## src/rtl/nco_sweep_ctrl_if.sv

```systemverilog
// NCO byte-wide load port: data byte, control byte and enable.
// The sweep sequencer is the master (initiator); the NCO is the slave.
interface nco_sweep_ctrl_if;
    logic [7:0] ncoDataIn;
    logic [7:0] ncoCtrlIn;
    logic       ncoEnable;

    modport master (
        output ncoDataIn,
        output ncoCtrlIn,
        output ncoEnable
    );

    modport slave (
        input ncoDataIn,
        input ncoCtrlIn,
        input ncoEnable
    );
endinterface

```

## src/rtl/nco_sweep_ctrl.sv

```systemverilog
// Frequency-sweep sequencer that programs the NCO FCW point by point.
// Optional macro NCO_SWEEP_TRIANGLE_EN: up/down (triangle) sweep.
module nco_sweep_ctrl #(
    parameter int DWELL_W = 16,
    parameter int FCW_W   = 16
) (
    input  logic               clk,
    input  logic               rst,
    input  logic               start,
    input  logic               stop,
    input  logic [FCW_W-1:0]   startFcw,
    input  logic [FCW_W-1:0]   stopFcw,
    input  logic [FCW_W-1:0]   stepFcw,
    input  logic [DWELL_W-1:0] dwellCycles,
    input  logic [1:0]         waveMode,
    input  logic               continuous,
    nco_sweep_ctrl_if.master   nco,
    output logic               busy,
    output logic               done,
    output logic [FCW_W-1:0]   curFcw
);

    if (FCW_W != 16) begin : gFcwCheck
        $error("nco_sweep_ctrl: FCW_W must be 16");
    end

    typedef enum logic [2:0] {
        IDLE,
        WR_LO,
        WR_HI,
        DWELL,
        FIN
    } state_t;

    state_t             state;
    logic [7:0]         dataR;
    logic [7:0]         ctrlR;
    logic               enR;
    logic               busyR;
    logic               doneR;
    logic [FCW_W-1:0]   curR;
    logic [FCW_W-1:0]   startR;
    logic [FCW_W-1:0]   stopR;
    logic [FCW_W-1:0]   stepR;
    logic [DWELL_W-1:0] dwellR;
    logic [1:0]         modeR;
    logic               contR;
    logic [DWELL_W-1:0] dwellCnt;
    logic [DWELL_W-1:0] dwellLoad;

    logic [FCW_W:0]     sumUp;
    logic               upEnd;
    logic               haveNext;
    logic [FCW_W-1:0]   nextFcw;
`ifdef NCO_SWEEP_TRIANGLE_EN
    logic [FCW_W:0]     difDn;
    logic               dnEnd;
    logic               dirUp;
    logic               nextUp;
`endif

    assign nco.ncoDataIn = dataR;
    assign nco.ncoCtrlIn = ctrlR;
    assign nco.ncoEnable = enR;
    assign busy          = busyR;
    assign done          = doneR;
    assign curFcw        = curR;

    // A zero dwell still holds the point for one cycle.
    assign dwellLoad = (dwellR == '0) ? DWELL_W'(1) : dwellR;

    // Choose the next sweep point, or flag that the sweep has ended.
    always_comb begin
        sumUp    = {1'b0, curR} + {1'b0, stepR};
        upEnd    = sumUp[FCW_W] | (sumUp[FCW_W-1:0] > stopR)
                 | (stepR == '0);
        haveNext = 1'b1;
        nextFcw  = sumUp[FCW_W-1:0];
`ifdef NCO_SWEEP_TRIANGLE_EN
        difDn    = {1'b0, curR} - {1'b0, stepR};
        dnEnd    = difDn[FCW_W] | (difDn[FCW_W-1:0] < startR);
        nextUp   = 1'b1;
        if (dirUp) begin
            if (!upEnd) begin
                nextFcw = sumUp[FCW_W-1:0];
            end else if ((stepR != '0) && !dnEnd) begin
                nextFcw = difDn[FCW_W-1:0];
                nextUp  = 1'b0;
            end else if (contR && (stepR != '0)) begin
                nextFcw = startR;
            end else begin
                haveNext = 1'b0;
            end
        end else begin
            if (!dnEnd) begin
                nextFcw = difDn[FCW_W-1:0];
                nextUp  = 1'b0;
            end else if (contR) begin
                nextFcw = upEnd ? startR : sumUp[FCW_W-1:0];
            end else begin
                haveNext = 1'b0;
            end
        end
`else
        if (upEnd) begin
            if (contR && (stepR != '0)) begin
                nextFcw = startR;
            end else begin
                haveNext = 1'b0;
            end
        end
`endif
    end

    // Sweep FSM with all outputs registered alongside the state.
    always_ff @(posedge clk) begin
        if (rst) begin
            state    <= IDLE;
            dataR    <= '0;
            ctrlR    <= '0;
            enR      <= 1'b0;
            busyR    <= 1'b0;
            doneR    <= 1'b0;
            curR     <= '0;
            startR   <= '0;
            stopR    <= '0;
            stepR    <= '0;
            dwellR   <= '0;
            modeR    <= '0;
            contR    <= 1'b0;
            dwellCnt <= '0;
`ifdef NCO_SWEEP_TRIANGLE_EN
            dirUp    <= 1'b1;
`endif
        end else begin
            enR   <= 1'b1;
            doneR <= 1'b0;
            if (stop && (state != IDLE)) begin
                state <= IDLE;
                ctrlR <= '0;
                dataR <= '0;
                busyR <= 1'b0;
            end else begin
                unique case (state)
                    IDLE: begin
                        ctrlR <= '0;
                        dataR <= '0;
                        busyR <= 1'b0;
                        if (start && !stop) begin
                            startR <= startFcw;
                            stopR  <= stopFcw;
                            stepR  <= stepFcw;
                            dwellR <= dwellCycles;
                            modeR  <= waveMode;
                            contR  <= continuous;
                            curR   <= startFcw;
                            state  <= WR_LO;
                            ctrlR  <= {4'b0, 1'b0, 1'b1, waveMode};
                            dataR  <= startFcw[7:0];
                            busyR  <= 1'b1;
`ifdef NCO_SWEEP_TRIANGLE_EN
                            dirUp  <= 1'b1;
`endif
                        end
                    end
                    WR_LO: begin
                        state <= WR_HI;
                        ctrlR <= {4'b0, 1'b1, 1'b0, modeR};
                        dataR <= curR[15:8];
                    end
                    WR_HI: begin
                        state    <= DWELL;
                        ctrlR    <= {6'b0, modeR};
                        dataR    <= '0;
                        dwellCnt <= dwellLoad;
                    end
                    DWELL: begin
                        if (dwellCnt <= DWELL_W'(1)) begin
                            if (haveNext) begin
                                curR  <= nextFcw;
                                state <= WR_LO;
                                ctrlR <= {4'b0, 1'b0, 1'b1, modeR};
                                dataR <= nextFcw[7:0];
`ifdef NCO_SWEEP_TRIANGLE_EN
                                dirUp <= nextUp;
`endif
                            end else begin
                                state <= FIN;
                                doneR <= 1'b1;
                            end
                        end else begin
                            dwellCnt <= dwellCnt - DWELL_W'(1);
                        end
                    end
                    FIN: begin
                        state <= IDLE;
                        ctrlR <= '0;
                        dataR <= '0;
                        busyR <= 1'b0;
                    end
                    default: begin
                        state <= IDLE;
                    end
                endcase
            end
        end
    end

endmodule
```

## src/flat_wrapper.sv

```systemverilog
// flat-port wrapper written by rule: the top's interface ports become plain ports
module nco_sweep_ctrl_flat 
#(
    parameter int DWELL_W = 16,
    parameter int FCW_W   = 16
)
  (clk, rst, start, stop, startFcw, stopFcw, stepFcw, dwellCycles, waveMode, continuous, busy, done, curFcw, nco_ncoDataIn, nco_ncoCtrlIn, nco_ncoEnable);
  nco_sweep_ctrl_if nco_i ();
  input  logic clk;
  input  logic rst;
  input  logic start;
  input  logic stop;
  input  logic [FCW_W-1:0] startFcw;
  input  logic [FCW_W-1:0] stopFcw;
  input  logic [FCW_W-1:0] stepFcw;
  input  logic [DWELL_W-1:0] dwellCycles;
  input  logic [1:0] waveMode;
  input  logic continuous;
  output logic busy;
  output logic done;
  output logic [FCW_W-1:0] curFcw;
  output wire logic [$bits(nco_i.ncoDataIn)-1:0] nco_ncoDataIn;
  output wire logic [$bits(nco_i.ncoCtrlIn)-1:0] nco_ncoCtrlIn;
  output wire logic [$bits(nco_i.ncoEnable)-1:0] nco_ncoEnable;
  assign nco_ncoDataIn = nco_i.ncoDataIn;
  assign nco_ncoCtrlIn = nco_i.ncoCtrlIn;
  assign nco_ncoEnable = nco_i.ncoEnable;
  nco_sweep_ctrl #(.DWELL_W(DWELL_W), .FCW_W(FCW_W)) u_core (.clk(clk), .rst(rst), .start(start), .stop(stop), .startFcw(startFcw), .stopFcw(stopFcw), .stepFcw(stepFcw), .dwellCycles(dwellCycles), .waveMode(waveMode), .continuous(continuous), .nco(nco_i), .busy(busy), .done(done), .curFcw(curFcw));
endmodule
```

## config.mk

```make
export PLATFORM = ihp-sg13g2
export DESIGN_NAME = nco_sweep_ctrl_flat
export DESIGN_NICKNAME = d
export VERILOG_FILES = /design/src/rtl/nco_sweep_ctrl_if.sv /design/src/rtl/nco_sweep_ctrl.sv /design/src/flat_wrapper.sv
export SDC_FILE = /design/constraint.sdc
export NUM_CORES = 1
export LEC_CHECK = 0
export ABC_AREA = 1
export BUFFER_PORTS_ARGS = -buffer_cell sg13g2_buf_4
export CELL_PAD_IN_SITES_DETAIL_PLACEMENT = 0
export CELL_PAD_IN_SITES_GLOBAL_PLACEMENT = 1
export CORE_MARGIN = 20
export CORE_UTILIZATION = 45
export CTS_CLUSTER_DIAMETER = 60
export DETAILED_ROUTE_END_ITERATION = 10
export MAX_ROUTING_LAYER = Metal4
export PLACE_DENSITY = 0.87
export RECOVER_POWER = 100
export SLEW_MARGIN = 10
export SYNTH_ARGS = -nofsm -noshare
export SYNTH_HDL_FRONTEND = slang
export SYNTH_SLANG_ARGS = --single-unit
export TNS_END_PERCENT = 20
```

## constraint.sdc

```tcl
create_clock -name clk -period 3.2 [get_ports clk]
set_input_delay 0 -clock clk [delete_from_list [all_inputs] [get_ports clk]]
set_output_delay 0 -clock clk [all_outputs]
set_load 0.02 [all_outputs]
```

* After elaboration in Yosys (flattened, before gate mapping) *
Cells that the tools add are included.

storage, ports and cells
  flip-flop bits (word level) = 121
  latch bits = 0
  RAM bits = 0
  memory bits (read-only) = 0
  output and inout bits = 35
  memories kept = 0

operators by class
  $add $sub $neg = 2
  multipliers = 0
  div/mod/pow operators = 0
  magnitude comparators = 2
  eq/ne operators = 8
  shift operators = 0
  multiplexer cells = 27
  bitwise operators = 5
  reduce and logical (&&, ||, !) cells = 23

operators with widths
  cell                                                                                number
  16-bit two-way mux                                                                  7
  16-bit case mux with 2 select lines                                                 2
  8-bit two-way mux                                                                   5
  8-bit case mux with 5 select lines                                                  1
  16-bit logical NOT                                                                  2
  8-bit case mux with 4 select lines                                                  1
  16-bit by 16-bit adder with 17-bit output                                           1
  16-bit greater-than comparator                                                      1
  16-bit by 1-bit less-or-equal comparator with 1-bit output (second input constant)  1
  16-bit nonzero test                                                                 1
  16-bit by 1-bit subtractor with 16-bit output (second input constant)               1
  3-bit two-way mux                                                                   4
  3-bit case mux with 4 select lines                                                  1
  3-bit AND reduction                                                                 4
  3-bit by 2-bit == test with 1-bit output (second input constant)                    2
  2-bit by 1-bit != test with 1-bit output (second input constant)                    3
  2-bit nonzero test                                                                  3
  1-bit two-way mux                                                                   5
  5-bit AND reduction                                                                 1
  5-bit nonzero test                                                                  1
  4-bit nonzero test                                                                  1
  2-bit OR reduction                                                                  2
  4-bit OR reduction                                                                  1
  3-bit by 1-bit == test with 1-bit output (second input constant)                    1
  other kinds (10)                                                                    15

* Depth between registers and ports, before layout *
  depth in word-level cells = 8
  depth in mapped cells = 33
  depth with buffers taken out = 31

* Least setup slack after synthesis *
OpenSTA, ideal clock, no wires.

  path kind = reg-to-reg
  start = register u_core.curR[0], in the netlist u_core.curFcw[0]
  end = register u_core.curR[7], in the netlist u_core.curFcw[7]
  arrival time = 2221 ps
  data required time = 3081 ps
  slack = 860 ps
  cell stages (with the launch flop) = 32
  buffers on the path = 2
  cell sequence = dfrbpq_1 > nand2_2 > o21ai_1 > nand2_2 > nand2_2 > nand2_2 > nand2_2 > nand2_2 > nand2_2 > nand3_1 > nand2_2 > nand3_1 > nand2_2 > nand2_2 > nand2b_2 > nand3_1 > nand2_2 > nand2_1 > nand2_1 > nand2_2 > a21oi_1 > nand2_1 > nand2_2 > nand2_2 > nand2_1 > buf_8 > nand2_2 > buf_8 > nand2_1 > a21oi_2 > nor2_1 > nor2_2

between the ends
  cells in the longest elaborated chain, start to end = 8
  elaborated cells between the ends (all ways) = 12
  those cells by class = add/sub (1); order compare (1); eq/ne (1); mux (6); bitwise (2); reduce/logical (1)

ends and longest elaborated chain
  element                                      line                   text
  start: declaration                           nco_sweep_ctrl.sv:41   logic [FCW_W-1:0] curR;
  start signal: assignment                     nco_sweep_ctrl.sv:156  curR <= startFcw;
  start signal: assignment                     nco_sweep_ctrl.sv:180  curR <= nextFcw;
  16-bit by 16-bit adder with 17-bit output *  nco_sweep_ctrl.sv:74   sumUp = {1'b0, curR} + {1'b0, stepR};
  16-bit greater-than comparator               nco_sweep_ctrl.sv:75   upEnd = sumUp[FCW_W] | (sumUp[FCW_W-1:0] > stopR)
  1-bit bitwise OR                             nco_sweep_ctrl.sv:75
  1-bit bitwise OR                             nco_sweep_ctrl.sv:76   | (stepR == '0);
  16-bit two-way mux                           nco_sweep_ctrl.sv:105  if (upEnd) begin
  16-bit two-way mux                           nco_sweep_ctrl.sv:179  if (haveNext) begin
  16-bit two-way mux                           nco_sweep_ctrl.sv:178  if (dwellCnt <= DWELL_W'(1)) begin
  16-bit case mux with 2 select lines          nco_sweep_ctrl.sv:144  unique case (state)

Mark *: on every way between the ends. The rest lies on a longest branch, timed or not. The select of a mux whose other input is x is not followed.
A chain may end at the register's enable or synchronous reset.

* Worst setup path after layout *
  start = register u_core.curR[0], in the netlist u_core.curFcw[0]
  end = register u_core.dataR[4], in the netlist u_core.nco.ncoDataIn[4]

between the ends
  cells in the longest elaborated chain, start to end = 8
  elaborated cells between the ends (all ways) = 12
  those cells by class = add/sub (1); order compare (1); eq/ne (1); mux (6); bitwise (2); reduce/logical (1)

ends and longest elaborated chain
  element                                      line                   text
  16-bit by 16-bit adder with 17-bit output *  nco_sweep_ctrl.sv:74
  16-bit greater-than comparator               nco_sweep_ctrl.sv:75
  1-bit bitwise OR                             nco_sweep_ctrl.sv:75
  1-bit bitwise OR                             nco_sweep_ctrl.sv:76
  16-bit two-way mux                           nco_sweep_ctrl.sv:105
  8-bit two-way mux                            nco_sweep_ctrl.sv:179
  8-bit two-way mux                            nco_sweep_ctrl.sv:178
  8-bit case mux with 4 select lines           nco_sweep_ctrl.sv:144
  end signal: assignment                       nco_sweep_ctrl.sv:159  dataR <= startFcw[7:0];
  end signal: assignment                       nco_sweep_ctrl.sv:169  dataR <= curR[15:8];
  end signal: assignment                       nco_sweep_ctrl.sv:183  dataR <= nextFcw[7:0];
  end: declaration                             nco_sweep_ctrl.sv:36   logic [7:0] dataR;

Marked as above.

==> results.txt <==
----------------------------------------------------
[Synthesis]
  Mean instance size in the synthesized netlist ... 13.1 sq um
  Main combinational cell family by area after synthesis ... simple AND/OR/NAND/NOR gates
  Share of the yosys chip area belonging to registers ... 0.443
  Post-synthesis register bit count ... 117
  Simple-gate share of the synthesized area ... 0.290
  Share of the synthesized area in the top cell type ... 0.443
  Share of synthesized area spent on multiplexers ... 0
  Count of cell types in the netlist ... 28
  Largest area contributor in the synthesized netlist ... sg13g2_dfrbpq_1
  Count of mapped cells out of synthesis ... 990
  Cell area after technology mapping ... 12900 sq um
  XOR/XNOR share of the synthesized area ... 0.0101
  Top cells by area in the synthesized netlist ... sg13g2_dfrbpq_1, sg13g2_nand2_1, sg13g2_a21oi_1
  Share of the synthesized area in compound gates (AO/OA/AOI/OAI) ... 0.158
  Warnings, synthesis ... 1

[Power and ir drop]
  Clock network power share ... 0.368
  Pwr Density ... 319 nW/um^2
  Peak VDD IR ... 6340 uV
  Leakage component of the power ... 764 nW
  Net switching power ... 1.46 mW
  Switching share of power ... 0.258
  Internal portion of total power ... 4.18 mW
  Sequential cell fraction of total power ... 0.419
  Comb power frac ... 0.213

[Hold path]
  Endpoint of the worst hold path ... u_core.dwellR[3]
  Worst min-delay path startpoint ... dwellCycles[3]
  Worst min path class ... input port to register
  Hold path cells ... 4

[Global routing]
  Largest net degree at the start of global routing ... 17
  Leftover overflow at the end of global routing ... 0
  First-pass GRT wire length ... about 47000 microns
  Via count of the first global-routing pass ... 7280
  Antenna violations before repair ... 0
  GRT Overall Usage ... 0.127

[Setup path]
  Nature of the critical path endpoint ... register
  Type of origin of the critical path ... register
  Arrival time reported for the critical path endpoint ... roughly 3 ns
  Maximum cell stage delay along the critical path ... 0.26 ns
  Critical-path maximum fanout ... 8
  Worst setup path startpoint ... u_core.curFcw[0]
  Reg2Reg Setup Slack ... 0.37 ns
  Cell repeated most along the worst path ... sg13g2_nand2_1
  Critical path type ... register to register
  Number of cells on the worst reg-to-reg path ... 30
  Required time reported for the critical path endpoint ... 3.45 ns
  Crit Reg-Reg Endpoint ... u_core.nco.ncoDataIn[4]
  Slowest cell on crit path ... sg13g2_nand3_1
  Crit Reg-Reg Startpoint ... u_core.curFcw[0]

[Timing]
  RSZ-0062 raised after global routing ... no
  Time the worst path needs with I/O delays and setup ... 2.83 ns
  Sum Neg Setup Slack ... 0 ns
  Number of max-fanout violations in the final report ... 1
  Worst Clk Skew ... 0.00442 ns
  Post-route clock period utilization ... 0.885
  Highest achievable clock rate ... 0.353 GHz
  Final count of negative-setup-slack endpoints ... 0
  Fin. Hold Viols ... 0
  Worst Hold Slack ... 0.179 ns
  Worst Tran Pin Value ... around 0.55 ns
  Worst slew slack as a fraction of its limit ... 0.779
  Number of pins with negative max-slew slack in the final report ... 0

[Layout]
  Area of the multi-input gates ... 5880 sq um
  Fillcell total ... 1540
  Share of final-layout standard cells stronger than drive strength 1 ... 0.130
  Storage cell area ... 5730 sq um
  Antenna diode instance count ... 0
  Synth-to-layout area growth ... 36.4%
  Number of nets in the finished design ... roughly 1400

[CTS]
  Htree depth ... 5
  Maximum number of buffers from clock root to sink ... 3
  Buffers inserted during post-CTS setup optimization ... 0
  Later-pin clock latency in the skew report ... 0.37 ns
  CTS buffer count ... 49
  CTS root buf ... sg13g2_buf_8
  Register clock-pin slew on the reported worst setup and hold paths ... 0.02 ns
  TritonCTS Sinks ... 117
  Resize count post-CTS ... 0
  Clock tree from TritonCTS ... done

[Placed design]
  HPWL after DPL ... 22700 microns
  GP Congestion ... a little under 0.7
  Buffers added on ports ... 101

[Floorplanning]
  I/O pin count ... roughly 110
  Die Y ... 210 microns
  Die boundary width ... ~210 microns
  FP Rows ... 44
  Core region area ... 28100 sq um
  Die area ... between 40000 and 50000 sq um
  Initial Utilization ... 0.461
  Number of well taps ... 0

[Run status]
  Outcome ... complete, but fails checks
  Violated checks ... max-fanout violations

[Job]
  Count of maximum capacitance violations ... 0

[Route]
  Metal4 WL ... 819 microns
  Average wire per standard cell ... 22.1 microns
  Number of vias per cell ... 5.24
  Total via count after detailed routing ... slightly above 7000
  Starting DRT DRC Count ... 260
  Metal2 wire length ... 15900 microns
  Highest metal layer with signal wires ... Metal4
  Detailed-route DRC error count ... 0
  Number of optimization iterations in the first detailed-route pass ... 5
  Post-route antenna net violation count ... 0
  DR WL Metal3 ... 13100 microns
  Total length of routed wires ... about 30000 microns

----------------------------------------------------
## stage by stage
stage               cells  setup slack [ns]  power, mW  cell area [sq um]  utilization
detailed placement   1220             0.410       3.59              15200        0.542
finish               1350             0.368       5.64              17700        0.628
floorplan            1109             0.860       3.19              13800            -
CTS                  1350             0.398       5.73              17900        0.638
global route         1350            0.0232       5.90              17700        0.628
global placement     1220             0.492       3.58              15200        0.542
## sequential cells by signal, indices dropped and copies added, names as in the netlist, 2 cells and up
name,flops
u_core.curFcw,16
u_core.dwellCnt,16
u_core.dwellR,16
u_core.modeR,2
u_core.nco.ncoCtrlIn,4
u_core.nco.ncoDataIn,8
u_core.startR,16
u_core.state,3
u_core.stepR,16
u_core.stopR,16
## synthesized netlist by cell type
library cell and instances:
sg13g2_nand2_1 178, sg13g2_inv_1 138, sg13g2_dfrbpq_1 117, sg13g2_nor2_1 107
sg13g2_a21oi_1 103, sg13g2_o21ai_1 83, sg13g2_nand3_1 67, sg13g2_nand2_2 46
sg13g2_buf_1 41, sg13g2_nand2b_1 14, sg13g2_a22oi_1 13, sg13g2_nor3_1 12
sg13g2_nor2_2 11, sg13g2_a21oi_2 9, sg13g2_nand4_1 6, sg13g2_nor4_1 6
sg13g2_buf_4 5, sg13g2_buf_8 5, sg13g2_nor2b_1 5, sg13g2_xor2_1 5
sg13g2_a221oi_1 4, sg13g2_buf_2 4, sg13g2_xnor2_1 4, sg13g2_a21o_1 2
sg13g2_nand2b_2 2, sg13g2_or2_1 1, sg13g2_tiehi 1, sg13g2_tielo 1
## metal layers
metal   GRT usage  vias up
Metal1          -     3840
Metal2      0.226     3084
Metal3      0.147      155
Metal4    0.00131        0
Metal5          -        -
## layout make-up
type | instances | share of cell area
Clock inverter | 11 | 0.00339
Clock buffer | 49 | 0.0852
Tie cell | 121 | 0.0497
Sequential cell | 117 | 0.325
Multi-Input combinational cell | 678 | 0.333
Timing Repair Buffer | 236 | 0.161
Inverter | 138 | 0.0426
## cell families (layout without fill, tap and decap cells)
| kind of cell | count (synthesis) | in the layout |
|---|---|---|
| AND/OR/NAND/NOR | 455 | 455 |
| XOR/XNOR | 9 | 9 |
| other | 2 | 121 |
| flip-flops | 117 | 117 |
| buffers and inverters | 193 | 434 |
| AO/OA/AOI/OAI | 214 | 214 |
## power groups by stage
stage	combinational [mW]	sequential [mW]	clock [mW]
finish	1.20	2.36	2.08
global route	1.34	2.38	2.17
CTS	1.26	2.37	2.09
detailed placement	1.20	2.39	0
global placement	1.19	2.38	0
floorplan	0.821	2.37	0
## repair_timing
item,4_1_cts,5_1_grt
setup endpoints to repair,0,0
hold buffers,70,0
endpoints found under the hold margin,110,0
## cell usage in the layout, fill, tap and decap left out, drive strengths merged
| cell | instances |
|---|---|
| nand2b | 16 |
| nor2 | 118 |
| a221oi | 4 |
| nor3 | 12 |
| nor2b | 5 |
| xnor2 | 4 |
| nand3 | 67 |
| a21oi | 112 |
| nand4 | 6 |
| dlygate4sd3 | 70 |
| or2 | 1 |
| inv | 149 |
| dfrbpq | 117 |
| xor2 | 5 |
| nand2 | 224 |
| a21o | 2 |
| buf | 215 |
| tiehi | 117 |
| nor4 | 6 |
| a22oi | 13 |
| tielo | 4 |
| o21ai | 83 |
## worst max-delay path, delay by kind of cell, from the launching register on
family	cells	cell delay [ns]
AND/OR/NAND/NOR	27	1.94
buffers and inverters	2	0.38
flip-flops	1	0.22
AO/OA/AOI/OAI	1	0.16
## worst max-delay path by stage
stage,end,slack [ns],cells after the start
after floorplan,u_core.curFcw[7],0.86,31
after detailed placement,u_core.curFcw[4],0.41,30
after global routing,u_core.nco.ncoDataIn[1],0.02,30
final,u_core.nco.ncoDataIn[4],0.37,30
after CTS,u_core.curFcw[4],0.40,30
after global placement,u_core.curFcw[11],0.49,31
No activity file was read; power rests on OpenSTA's default activity.
